### config.mk
export PLATFORM = asap7
export DESIGN_NAME = read_upsize
export DESIGN_NICKNAME = d
export VERILOG_FILES = /design/src/rtl/read_upsize.sv
export SDC_FILE = /design/constraint.sdc
export NUM_CORES = 1
export LEC_CHECK = 0
export ABC_AREA = 1
export BUFFER_PORTS_ARGS = -buffer_cell BUFx2_ASAP7_75t_R
export CAP_MARGIN = 40
export CORE_MARGIN = 1
export CORE_UTILIZATION = 40
export CORNER = BC
export CTS_CLUSTER_SIZE = 28
export DETAILED_ROUTE_END_ITERATION = 10
export PLACE_DENSITY = 0.65
export SYNTH_ARGS = -nofsm -noshare
export SYNTH_HDL_FRONTEND = slang
export SYNTH_SLANG_ARGS = --single-unit
export TNS_END_PERCENT = 10
### constraint.sdc
# times in ps, capacitances in fF
create_clock -name clk_i -period 320 [get_ports clk_i]
set_clock_uncertainty 10 [all_clocks]
set_input_delay 64 -clock clk_i [delete_from_list [all_inputs] [get_ports clk_i]]
set_output_delay 64 -clock clk_i [all_outputs]
set_load 2 [all_outputs]
### src/rtl/read_upsize.sv
// read_upsize: AXI4 read-channel width converter, 32-bit slave port to 128-bit master port.
// One burst in flight; each wide R beat is held in a one-entry buffer and replayed as narrow beats.
module read_upsize #(
    parameter int AXI_ADDR_WIDTH     = 32,
    parameter int AXI_DATA_WIDTH_IN  = 32,
    parameter int AXI_DATA_WIDTH_OUT = 128,
    parameter int AXI_ID_WIDTH       = 5,
    parameter int AXI_USER_WIDTH     = 6
) (
    input  logic                          clk_i,
    input  logic                          rst_i,

    input  logic                          s_ar_valid_i,
    output logic                          s_ar_ready_o,
    input  logic [AXI_ADDR_WIDTH-1:0]     s_ar_addr_i,
    input  logic [7:0]                    s_ar_len_i,
    input  logic [2:0]                    s_ar_size_i,
    input  logic [1:0]                    s_ar_burst_i,
    input  logic [2:0]                    s_ar_prot_i,
    input  logic [3:0]                    s_ar_region_i,
    input  logic                          s_ar_lock_i,
    input  logic [3:0]                    s_ar_cache_i,
    input  logic [3:0]                    s_ar_qos_i,
    input  logic [AXI_ID_WIDTH-1:0]       s_ar_id_i,
    input  logic [AXI_USER_WIDTH-1:0]     s_ar_user_i,

    output logic                          s_r_valid_o,
    input  logic                          s_r_ready_i,
    output logic [AXI_DATA_WIDTH_IN-1:0]  s_r_data_o,
    output logic [1:0]                    s_r_resp_o,
    output logic                          s_r_last_o,
    output logic [AXI_ID_WIDTH-1:0]       s_r_id_o,
    output logic [AXI_USER_WIDTH-1:0]     s_r_user_o,

    output logic                          m_ar_valid_o,
    input  logic                          m_ar_ready_i,
    output logic [AXI_ADDR_WIDTH-1:0]     m_ar_addr_o,
    output logic [7:0]                    m_ar_len_o,
    output logic [2:0]                    m_ar_size_o,
    output logic [1:0]                    m_ar_burst_o,
    output logic [2:0]                    m_ar_prot_o,
    output logic [3:0]                    m_ar_region_o,
    output logic                          m_ar_lock_o,
    output logic [3:0]                    m_ar_cache_o,
    output logic [3:0]                    m_ar_qos_o,
    output logic [AXI_ID_WIDTH-1:0]       m_ar_id_o,
    output logic [AXI_USER_WIDTH-1:0]     m_ar_user_o,

    input  logic                          m_r_valid_i,
    output logic                          m_r_ready_o,
    input  logic [AXI_DATA_WIDTH_OUT-1:0] m_r_data_i,
    input  logic [1:0]                    m_r_resp_i,
    input  logic                          m_r_last_i,
    input  logic [AXI_ID_WIDTH-1:0]       m_r_id_i,
    input  logic [AXI_USER_WIDTH-1:0]     m_r_user_i
);

    localparam int IN_BYTES  = AXI_DATA_WIDTH_IN / 8;
    localparam int OUT_BYTES = AXI_DATA_WIDTH_OUT / 8;
    localparam int MAX_SIZE  = $clog2(IN_BYTES);
    localparam int WIDE_SIZE = $clog2(OUT_BYTES);
    localparam int RATIO     = AXI_DATA_WIDTH_OUT / AXI_DATA_WIDTH_IN;
    localparam int LANE_BITS = $clog2(RATIO);

    localparam logic [1:0] BURST_FIXED = 2'b00;
    localparam logic [1:0] BURST_WRAP  = 2'b10;

    typedef enum logic [1:0] {
        IDLE,
        AR_SEND,
        DATA
    } state_t;

    state_t state, state_next;

    logic [AXI_ADDR_WIDTH-1:0]     cur_addr;
    logic [7:0]                    ar_len;
    logic [2:0]                    ar_size;
    logic [1:0]                    ar_burst;
    logic [AXI_ID_WIDTH-1:0]       ar_id;
    logic [7:0]                    beat_cnt;

    logic                          buf_valid;
    logic [AXI_DATA_WIDTH_OUT-1:0] buf_data;
    logic [1:0]                    buf_resp;
    logic [AXI_USER_WIDTH-1:0]     buf_user;

    logic ar_fire, wide_fire, narrow_fire;
    logic last_beat, buf_release;

    function automatic logic [AXI_ADDR_WIDTH-1:0] size_mask(input logic [2:0] size);
        return (AXI_ADDR_WIDTH'(1) << size) - AXI_ADDR_WIDTH'(1);
    endfunction

    // Incoming AR: clamp unsupported sizes and derive the wide INCR length.
    logic [2:0]                in_size;
    logic                      in_incr;
    logic [AXI_ADDR_WIDTH-1:0] in_aligned, in_last_byte, in_block_diff;

    always_comb begin
        in_size       = (s_ar_size_i > 3'(MAX_SIZE)) ? 3'(MAX_SIZE) : s_ar_size_i;
        in_incr       = (s_ar_burst_i != BURST_FIXED) && (s_ar_burst_i != BURST_WRAP);
        in_aligned    = s_ar_addr_i & ~size_mask(in_size);
        in_last_byte  = in_aligned + (AXI_ADDR_WIDTH'(s_ar_len_i) << in_size);
        in_block_diff = (in_last_byte >> WIDE_SIZE) - (s_ar_addr_i >> WIDE_SIZE);
    end

    // Address of the next narrow beat, following the AXI burst rules.
    logic [AXI_ADDR_WIDTH-1:0] step_addr, wrap_mask, next_addr;
    logic                      crosses;

    always_comb begin
        step_addr = (cur_addr & ~size_mask(ar_size)) + (AXI_ADDR_WIDTH'(1) << ar_size);
        wrap_mask = ((AXI_ADDR_WIDTH'(ar_len) + AXI_ADDR_WIDTH'(1)) << ar_size) - AXI_ADDR_WIDTH'(1);
        case (ar_burst)
            BURST_FIXED: next_addr = cur_addr;
            BURST_WRAP:  next_addr = (cur_addr & ~wrap_mask) | (step_addr & wrap_mask);
            default:     next_addr = step_addr;
        endcase
        crosses = next_addr[AXI_ADDR_WIDTH-1:WIDE_SIZE] != cur_addr[AXI_ADDR_WIDTH-1:WIDE_SIZE];
    end

    always_ff @(posedge clk_i) begin
        if (rst_i) state <= IDLE;
        else       state <= state_next;
    end

    // NOTE: every output and next-state is defaulted first so no path leaves a latch.
    always_comb begin
        state_next   = state;
        s_ar_ready_o = 1'b0;
        m_ar_valid_o = 1'b0;
        m_r_ready_o  = 1'b0;
        s_r_valid_o  = 1'b0;
        if (!rst_i) begin
            case (state)
                IDLE: begin
                    s_ar_ready_o = 1'b1;
                    if (s_ar_valid_i) state_next = AR_SEND;
                end
                AR_SEND: begin
                    m_ar_valid_o = 1'b1;
                    if (m_ar_ready_i) state_next = DATA;
                end
                DATA: begin
                    m_r_ready_o = ~buf_valid;
                    s_r_valid_o = buf_valid;
                    if (buf_valid && s_r_ready_i && last_beat) state_next = IDLE;
                end
                default: state_next = IDLE;
            endcase
        end
    end

    assign ar_fire     = s_ar_ready_o & s_ar_valid_i;
    assign wide_fire   = m_r_ready_o & m_r_valid_i;
    assign narrow_fire = s_r_valid_o & s_r_ready_i;
    assign last_beat   = beat_cnt == ar_len;
    // FIXED and WRAP map one narrow beat to one wide beat; INCR drains a wide beat lane by lane.
    assign buf_release = crosses || (ar_burst == BURST_FIXED) || (ar_burst == BURST_WRAP) || last_beat;

    always_ff @(posedge clk_i) begin
        if (rst_i) begin
            cur_addr      <= '0;
            ar_len        <= '0;
            ar_size       <= '0;
            ar_burst      <= '0;
            ar_id         <= '0;
            beat_cnt      <= '0;
            m_ar_addr_o   <= '0;
            m_ar_len_o    <= '0;
            m_ar_size_o   <= '0;
            m_ar_burst_o  <= '0;
            m_ar_prot_o   <= '0;
            m_ar_region_o <= '0;
            m_ar_lock_o   <= 1'b0;
            m_ar_cache_o  <= '0;
            m_ar_qos_o    <= '0;
            m_ar_user_o   <= '0;
            buf_valid     <= 1'b0;
            // NOTE: the buffer contents are reset as well so narrow data reads as zero after reset.
            buf_data      <= '0;
            buf_resp      <= '0;
            buf_user      <= '0;
        end else begin
            if (ar_fire) begin
                cur_addr      <= s_ar_addr_i;
                ar_len        <= s_ar_len_i;
                ar_size       <= in_size;
                ar_burst      <= s_ar_burst_i;
                ar_id         <= s_ar_id_i;
                beat_cnt      <= '0;
                m_ar_addr_o   <= in_incr ? (s_ar_addr_i & ~AXI_ADDR_WIDTH'(OUT_BYTES - 1)) : s_ar_addr_i;
                m_ar_len_o    <= in_incr ? in_block_diff[7:0] : s_ar_len_i;
                m_ar_size_o   <= in_incr ? 3'(WIDE_SIZE) : in_size;
                m_ar_burst_o  <= s_ar_burst_i;
                m_ar_prot_o   <= s_ar_prot_i;
                m_ar_region_o <= s_ar_region_i;
                m_ar_lock_o   <= s_ar_lock_i;
                m_ar_cache_o  <= s_ar_cache_i;
                m_ar_qos_o    <= s_ar_qos_i;
                m_ar_user_o   <= s_ar_user_i;
            end
            if (wide_fire) begin
                buf_valid <= 1'b1;
                buf_data  <= m_r_data_i;
                buf_resp  <= m_r_resp_i;
                buf_user  <= m_r_user_i;
            end
            if (narrow_fire) begin
                beat_cnt <= beat_cnt + 8'd1;
                cur_addr <= next_addr;
                if (buf_release) buf_valid <= 1'b0;
            end
        end
    end

    // Narrow lane selected by the current beat address.
    logic [AXI_DATA_WIDTH_IN-1:0] lanes [RATIO];
    logic [LANE_BITS-1:0]         lane;

    always_comb begin
        for (int i = 0; i < RATIO; i++) lanes[i] = buf_data[i*AXI_DATA_WIDTH_IN +: AXI_DATA_WIDTH_IN];
        lane = cur_addr[WIDE_SIZE-1:MAX_SIZE];
    end

    assign s_r_data_o = lanes[lane];
    assign s_r_resp_o = buf_resp;
    assign s_r_user_o = buf_user;
    assign s_r_id_o   = ar_id;
    assign s_r_last_o = s_r_valid_o & last_beat;
    assign m_ar_id_o  = ar_id;

    // Narrow last is count-based; wide last/ID and the high length bits carry no information here.
    logic unused_ok;
    assign unused_ok = ^{m_r_last_i, m_r_id_i, in_block_diff[AXI_ADDR_WIDTH-1:8]};

endmodule

==> flow_summary.ini, run 1 <==
[synth]
ys_seq_area_share_pct = 40.0
synthesis.area_sq_um = 170
synth_cell_types = 32
synth_area_per_cell_sq_um = 0.126
syn_nets = 1564
yosysWarnings = 1
synth_seq_cells = 233
yosys.area.top_type = DFFHQNx1
synth_top_area_share_pct = 40.0
syn_inst = 1342
synth_area_leaders = DFFHQNx1 40%, NAND2x1 11%, OA211x2 10%, AO21x1 8.6%, AO32x1 4.8%

[worst_setup_path]
crit_path_frequent_cell = AO21x1
cp_slowest_cell = DFFHQNx2
crit_required_ps = 246
timing.rr.end = cur_addr[1]
critical_path_class = reg2out
r2r-start = state[0]
crit_path_max_incr_delay_ps = 45
cp-end-kind = output port
reg2reg_depth = 11
startpoint_type = flip-flop
cp.arrival_ps = 236
r2r_slack_ps = 40
cp_max_fo = 12
path_cells = BUFx6f, INVx6, BUFx12f, AO21x1, AO21x1, NAND2x1, BUFx2

[floorplan]
start_util_pct = 40.8
coreArea_sq_um = 416
die_h_um = 22.6
dieArea_sq_um = 511
die_w_um = 22.6
rows = 75
io_pins = 342

[timing]
fin_ws_ps = 10.4
max_freq_mhz = 3230
period_share_pct = 96.8
slew_headroom_pct = 14.1
finalHoldViolations = 0
hold_ws_ps = 5.10
rsz0062_at_grt = no
tightest_slew_ps = 275
setup_viol = 0
layout_min_cycle_time_ps = 310
drv_slew = 0

[hold_path]
holdCritStartpoint = s_ar_user_i[5]
hold_path_class = in2reg
hold_end = m_ar_user_o[5]
min_path_cells = 3

[final_layout]
multiInputGateArea_sq_um = 86.2
final_cell_mix = 587 x BUFx2, 232 x DFFHQNx1, 220 x NAND2x1
drive_above_1_share_pct = 49.2
ff_latch_area_sq_um = 68.0
diodes = 0
final_util_pct = 54.5
area_growth_syn_to_layout_pct = 33.3
fin_nets = 2158
layout_commonest_cell = BUFx2
fin_cells = 2104
nFillCells = 2012

[pwr]
power.leakage_nw = 147
ir_drop_v = 0.00452
power_w = 0.00279
power_density_nw_per_um2 = 12300

[run]
cap_violations = 0

[global_route]
grt_pass1_wl_um = 7000
grt_use_total_pct = 10.4
grt_pass1_vias = 13898
grt_start_max_net_pins = 126
grt_overflow = 0

[clocking]
cts-buffers-inserted = 28
cts.sinks = 233
cts_tree = done
insertion_delay_ps = 79
cts.path.max_buffers = 3
clock-root-buffer = BUFx4
htree_levels = 1
clkTransAtPathRegs_ps = 13

[placement]
place_congestion = 0.574
dpl.hpwl_um = 3090
dp_slack_ps = -34.8
placed_cells = 1796
io_buffers = 335

[routing]
drc = 0
routed_via_density = 7.02
drt-pass1-iter-count = 4
wl_um = 4640
drt_first_iter_violations = 404
vias = 14771
wl_per_cell_um = 2.21
ant_nets = 0

[status]
status = finished, final reports clean
-- cells in the mapped netlist --
cell type,count
AOI221x1,3
NAND2x1,221
OAI22x1,1
XNOR2x2,10
NOR2x2,2
XOR2x2,18
OA21x2,16
INVx2,7
BUFx12f,1
AOI21x1,30
DFFHQNx1,233
AO21x1,167
BUFx6f,2
BUFx3,2
AO22x1,3
OA211x2,146
AND4x1,2
OAI21x1,28
INVx1,152
AND3x1,16
NAND3x2,1
NAND3x1,7
NOR2x1,53
FAx1,2
NAND2x2,7
AOI211x1,1
MAJx2,1
NOR3x1,4
AO221x1,3
BUFx2,108
AO32x1,70
AND2x2,25
-- layer usage --
| layer | GRT usage [%] | routed length (um) | vias to the layer above |
|---|---|---|---|
| M1 | - | - | 5757 |
| M2 | 23.3 | 1690 | 7798 |
| M3 | 20.2 | 2140 | 1036 |
| M4 | 4.64 | 629 | 178 |
| M5 | 2.52 | 180 | 2 |
| M6 | 0 | 0 | 0 |
| M7 | 0 | 0 | - |
-- registers in the layout, indices dropped and copies added (netlist names), 3 cells and up --
register,cells
m_ar_cache_o,4
m_ar_user_o,6
cur_addr,5
buf_data,128
m_ar_addr_o,32
m_ar_qos_o,4
m_ar_region_o,4
m_ar_prot_o,3
s_r_user_o,6
m_ar_id_o,5
beat_cnt,8
m_ar_len_o,8
ar_len,8
-- worst max path at each step --
stage | startpoint | end | slack (ps) | depth (start not counted)
3_3_place_gp | s_ar_size_i[2] | m_ar_len_o[4] | -32 | 16
5_1_grt | cur_addr[3] | s_r_data_o[24] | 0.4 | 6
4_1_cts | cur_addr[2] | s_r_data_o[25] | 0.4 | 7
2_1_floorplan | s_ar_size_i[1] | m_ar_len_o[5] | -23 | 17
6_report | cur_addr[2] | s_r_data_o[7] | 10 | 7
3_5_place_dp | s_ar_size_i[2] | m_ar_len_o[4] | -35 | 16
-- logic make-up after synthesis --
kind of cell | count (synthesis) | synth area share, %
buffers and inverters | 272 | 9.23
flip-flops | 233 | 40.0
adder cells (fa/ha/maj) | 3 | 0.318
AO/OA/AOI/OAI | 468 | 29.4
XOR/XNOR | 28 | 2.65
AND/OR/NAND/NOR | 338 | 18.3
-- critical path, delay by kind of cell (launching register included) --
family,cells,cell delay [ps]
flip-flops,1,45
AND/OR/NAND/NOR,1,8
buffers and inverters,4,60
AO/OA/AOI/OAI,2,34
-- stage by stage --
step	TNS, ps	cell area [sq um]
global placement	-121	198
finish	0	226
detailed placement	-138	199
global route	0	226
floorplan	-38.9	170
CTS	0	224
-- timing repair --
action,CTS,global route
gates cloned,1,6
resized for setup,11,23
hold buffers,241,6
endpoints found under the hold margin,197,6
setup buffers,6,1
pin swaps,0,14
setup endpoints to repair,27,27
-- final cells by class --
type / instances / share of cell area (%)
well taps: 150 / 1.93
inverters: 159 / 3.16
multi-input cells: 837 / 38.1
clock inverters: 1 / 0.155
flip-flops and latches: 233 / 30.0
clock buffers: 47 / 3.03
repair buffers: 677 / 23.6
-- power breakdown --
part	total (W)	switching [W]	internal [W]
combinational	0.000655	0.000320	0.000334
sequential	0.00119	0.0000249	0.00117
clock	0.000944	0.000412	0.000531
total	0.00279	0.000757	0.00204
(Power assumes the default switching activity.)
==> inputs of run 2 (changes only) <==
ABC_AREA = unset   (was 1)
PLACE_DENSITY = 0.67   (was 0.65)
==> run 2 against run 1 <==
Net effect:
- the run now ends with slew limit unresolved
- fmax shrank 2.2%
- critical path depth shrank 2
- die area down 5.3%
- register-to-register slack gained 24 ps
- area after synthesis fell by 5.8%
- count of clock-buffer cells in the layout increased by 2
- wire length shrank 4.8%
- sequential power is essentially flat
==> flow_summary.ini, run 2 <==
[final_layout]
largest_register_ffs = 128
regMostFlops = buf_data
nFillCells = 1878
final_cell_mix = 570 x BUFx2, 231 x DFFHQNx1, 184 x OA211x2
layout_commonest_cell = BUFx2
area_growth_syn_to_layout_pct = 33.2
diodes = 0
drive_above_1_share_pct = 51.9
final_util_pct = 54.2
top_regs = buf_data (128), m_ar_addr_o (32)
fin_nets = 2034
fin_cells = 1978

[routing]
drc = 0
wl_per_cell_um = 2.23
m4_length_um = 564
wl_um = 4420
drt-pass1-iter-count = 4
vias = 13846
m3_length_um = 1990
drt_first_iter_violations = 300
routed_via_density = 7.00
ant_nets = 0
m2_length_um = 1670

[placement]
placed_cells = 1676
dp_slack_ps = -75.8
dpl.hpwl_um = 2890
place_congestion = 0.563
io_buffers = 335

[synth]
synth_area_per_cell_sq_um = 0.127
synth_top_area_share_pct = 42.3
synth_area_leaders = DFFHQNx1 42%, OA211x2 13%, AO21x1 10%, NAND2x1 6.5%, BUFx2 5.3%
synthFlopType = DFFHQNx1
yosysWarnings = 1
synth_cell_types = 32
synth_most_common_cell = DFFHQNx1
ys_seq_area_share_pct = 42.3
yosys-top-cells-count = 232 x DFFHQNx1, 184 x AO21x1, 184 x OA211x2, 177 x INVx1, 119 x NAND2x1
synthesis.area_sq_um = 160
async_flop_share_pct = 0
syn_nets = 1484
syn_inst = 1262
synth_seq_cells = 232
yosys.area.top_type = DFFHQNx1

[run]
cap_violations = 0

[global_route]
grt_pass1_wl_um = 6640
grt_overflow = 0
grt_start_max_net_pins = 142
grt_pass1_vias = 13062
grt_use_total_pct = 10.4

[hold_path]
hold_path_class = in2reg
holdCritStartpoint = s_ar_addr_i[7]
min_path_cells = 4
hold_end = m_ar_addr_o[7]

[clocking]
htree_levels = 1
cts.path.max_buffers = 3
insertion_delay_ps = 76
clock-root-buffer = BUFx4
cts-buffers-inserted = 29
clkTransAtPathRegs_ps = 13
cts_tree = done
cts.sinks = 232

[timing]
layout_min_cycle_time_ps = 317
slew_headroom_pct = -22.6
finalSetupTns_ps = 0
tightest_slew_ps = 392
finalHoldViolations = 0
rsz0062_at_grt = yes
period_share_pct = 98.9
fin_ws_ps = 3.44
drv_slew = 70
hold_ws_ps = 5.91
max_freq_mhz = 3160
setup_viol = 0

[worst_setup_path]
r2r-start = state[1]
cp-end-kind = output port
critical_path_class = reg2out
reg2reg_depth = 6
r2r_slack_ps = 64
cp.arrival_ps = 243
crit_required_ps = 246
cp_max_fo = 18
timing.rr.end = buf_data[116]
startpoint_type = flip-flop

[floorplan]
coreArea_sq_um = 393
io_pins = 342
die_h_um = 22.0
die_w_um = 22.0
start_util_pct = 40.7
dieArea_sq_um = 484
rows = 73

[status]
violations = slew limit
status = complete, but fails checks

[pwr]
power.leakage_nw = 142
ir_drop_v = 0.00475
power_density_nw_per_um2 = 12600
## run 2: cell count changes after synthesis, moves of 10 or more
cell / delta
NAND2x1: -102
AO32x1: -66
AO22x1: +59
OA211x2: +38
INVx1: +25
AOI21x1: -24
OAI21x1: -18
AO21x1: +17
OR3x1: +13
OR2x2: +12
XOR2x2: -12
NOR2x1: -10
## run 2: worst max path at each step
| stage | cells after the start | startpoint | slack (ps) | to |
|---|---|---|---|---|
| after global placement | 15 | s_ar_size_i[0] | -72 | m_ar_len_o[5] |
| after global routing | 5 | cur_addr[2] | -7 | s_r_data_o[22] |
| after detailed placement | 16 | s_ar_size_i[0] | -76 | m_ar_len_o[5] |
| final | 5 | cur_addr[2] | 3 | s_r_data_o[22] |
| after CTS | 4 | cur_addr[2] | -0.07 | s_r_data_o[17] |
| after floorplan | 14 | s_ar_addr_i[1] | -63 | m_ar_len_o[5] |
## run 2: kinds of logic (layout without fill, tap and decap cells)
group | count (synthesis) | after routing | share of synthesized area, %
AOI/OAI and AO/OA | 472 | 472 | 31.9
xor gates and xnor gates | 16 | 16 | 1.61
adders and majority gates | 4 | 4 | 0.420
buffers and inverters | 298 | 868 | 10.4
DFF | 232 | 232 | 42.3
and+or+nand+nor | 240 | 240 | 13.3
## run 2: report_power, final
group | leakage (nW) | switching (W) | internal [W] | total [W]
clock | 6.28 | 0.000410 | 0.000572 | 0.000983
combinational | 98.1 | 0.000238 | 0.000280 | 0.000518
sequential | 38.1 | 0.0000268 | 0.00116 | 0.00119
## run 2: worst max-delay path: stages (launching register included)
cell	delay [ps]
DFFHQNx3	60
BUFx24	26
NAND2x1	9
OA211x2	29
AO21x1	17
BUFx2	16
## run 2: final cells by class
type	instances	area [sq um]	share of cell area [%]
timing repair buffer	640	50.0	23.5
inverter	177	7.80	3.66
multi-input combinational	732	75.6	35.5
tap	146	4.26	2.00
clock inverter	2	0.146	0.0685
sequential	232	67.7	31.8
clock buffer	49	7.35	3.45
## run 2: layer usage
metal  GRT usage [%]  vias to the layer above  share of wire (%)
M3              19.8                      951                 45
M7                 0                        -                  0
M5              2.77                        0                4.4
M4              4.38                      197                 13
M1                 -                     5405                  -
M2              24.2                     7293                 38
M6                 0                        0                  0
## run 2: what timing repair did
item                                   in CTS  in global routing
endpoints found under the hold margin     194                  8
gates cloned                                0                  5
gates resized for setup                     4                 28
setup buffers                               0                  2
setup endpoints to repair                  27                 34
pin swaps                                   3                 14
hold buffers                              236                  8
## run 2: stage by stage
step	total power [W]	cell area, sq um
floorplan	0.00152	160
global placement	0.00165	185
detailed placement	0.00166	186
CTS	0.00269	210
global route	0.00277	213
finish	0.00269	213
==> inputs of run 3 (changes only) <==
CORE_ASPECT_RATIO = 0.5   (was unset)
CORE_UTILIZATION = 48   (was 40)
PLACE_DENSITY = 0.78   (was 0.67)
==> run 3 against run 2 <==
Net effect:
- the flow now finishes without violations
- combinational power shrank 14%
- utilization grew 4.8 points
- cell area shrank 9.3%
- die area shrank 14%
- worst hold slack lost 3.4 ps
- fmax shrank 1.1%
- critical path depth grew 10
- register-to-register slack gained 3 ps
- setup slack lost 3.4 ps
- highest routed layer unchanged
==> flow_summary.ini, run 3 (synthesis gave the netlist of run 2 again) <==
[routing]
drt_first_iter_violations = 323
wl_per_cell_um = 2.33
ant_nets = 0
drt-pass1-iter-count = 4
routed_via_density = 7.50
vias = 12770
drc = 0
wl_um = 3970

[hold_path]
min_path_cells = 2
hold_end = m_ar_addr_o[24]
hold_path_class = in2reg
holdCritStartpoint = s_ar_addr_i[24]

[placement]
dpl.hpwl_um = 2880
io_buffers = 335
dp_slack_ps = -78.2
placed_cells = 1652
place_congestion = 0.597

[final_layout]
largest_register_ffs = 128
top_regs = buf_data (128), m_ar_addr_o (32)
fin_nets = 1800
layout_commonest_cell = BUFx2
fin_cells = 1703
diodes = 0
area_growth_syn_to_layout_pct = 20.8
nFillCells = 1651
final_cell_mix = 352 x BUFx2, 231 x DFFHQNx1, 184 x AO21x1, 184 x OA211x2, 174 x INVx1
drive_above_1_share_pct = 44.2
regMostFlops = buf_data

[floorplan]
dieArea_sq_um = 414
io_pins = 342
rows = 47
die_h_um = 14.9
start_util_pct = 48.9
coreArea_sq_um = 327
die_w_um = 27.8

[run]
cap_violations = 0

[clocking]
clkTransAtPathRegs_ps = 16
insertion_delay_ps = 63
clock-root-buffer = BUFx8
cts_tree = done
cts.path.max_buffers = 3
cts.sinks = 232
cts-buffers-inserted = 13
htree_levels = 1

[timing]
slew_headroom_pct = 52.2
tightest_slew_ps = 153
period_share_pct = 100
finalHoldViolations = 0
layout_min_cycle_time_ps = 320
rsz0062_at_grt = yes
fin_ws_ps = 0.0657
max_freq_mhz = 3130
setup_viol = 0
drv_slew = 0

[global_route]
grt_pass1_wl_um = 6050
grt_start_max_net_pins = 62
grt_overflow = 0
grt_use_total_pct = 11.0
grt_pass1_vias = 11927

[worst_setup_path]
cp-end-kind = flip-flop
r2r-start = state[1]
timing.rr.end = buf_data[96]
cp_max_fo = 4
cp.arrival_ps = 363
startpoint_type = primary input
crit_required_ps = 363
r2r_slack_ps = 67
critical_path_class = in2reg
reg2reg_depth = 5

[pwr]
ir_drop_v = 0.00477
power_density_nw_per_um2 = 12700
power.leakage_nw = 129

[status]
status = finished, final reports clean
## run 3: stage by stage
stage	utilization, %	power, W	setup TNS [ps]	hold WS (ps)	cell area, sq um
after global routing	59.1	0.00251	-14.3	-0.0144	193
after CTS	58.4	0.00245	-1.57	0.904	191
after detailed placement	56.6	0.00166	-205	25.1	185
after floorplan	-	0.00152	-126	24.1	160
final	59.1	0.00246	0	2.52	193
after global placement	56.5	0.00165	-186	24.9	185
## run 3: critical path, stage by stage
cell	delay [ps]
BUFx12f	10
AO21x1	15
AO33x2	28
OA211x2	27
OA31x2	19
MAJx2	22
AOI221x1	19
OA31x2	27
NOR2x1	11
FAx1	29
XOR2x2	29
INVx2	6
AND5x1	27
AO21x1	12
OR2x2	14
## run 3: routing by layer
metal / vias to the layer above / GRT usage (%) / wire length (um)
M6: 0 / 0 / 0
M3: 899 / 22.8 / 1940
M1: 4924 / - / -
M5: 0 / 5.58 / 359
M4: 335 / 2.54 / 341
M2: 6612 / 22.9 / 1320
M7: - / 0 / 0
## run 3: worst max path at each step
stage | depth (start not counted) | end | from | slack [ps]
2_1_floorplan | 14 | m_ar_len_o[5] | s_ar_addr_i[1] | -63
3_3_place_gp | 15 | m_ar_len_o[5] | s_ar_addr_i[0] | -72
3_5_place_dp | 14 | m_ar_len_o[6] | s_ar_addr_i[0] | -78
4_1_cts | 15 | m_ar_len_o[5] | s_ar_addr_i[0] | -2
5_1_grt | 14 | m_ar_len_o[6] | s_ar_addr_i[0] | -4
6_report | 15 | m_ar_len_o[5] | s_ar_addr_i[0] | 0.07
## run 3: report_power, final
| part | switching [W] | internal [W] |
|---|---|---|
| sequential | 0.0000259 | 0.00116 |
| combinational | 0.000217 | 0.000231 |
| clock | 0.000406 | 0.000416 |
| total | 0.000649 | 0.00181 |
## run 3: cell type report
type | instances | area, sq um | share of cell area (%)
multi-input combinational | 732 | 75.6 | 39.1
sequential | 232 | 67.7 | 35.1
timing repair buffer | 422 | 33.2 | 17.2
inverter | 177 | 7.79 | 4.03
clock buffer | 17 | 4.59 | 2.38
tap | 118 | 3.44 | 1.78
clock inverter | 5 | 0.729 | 0.378
## run 3: what timing repair did
item / 4_1_cts / 5_1_grt
gates cloned: 0 / 0
endpoints found under the hold margin: 0 / 21
hold buffers: 0 / 21
endpoints found under the setup margin: 2 / 29
resized for setup: 13 / 2
pin swaps: 10 / 11
setup buffers: 1 / 7
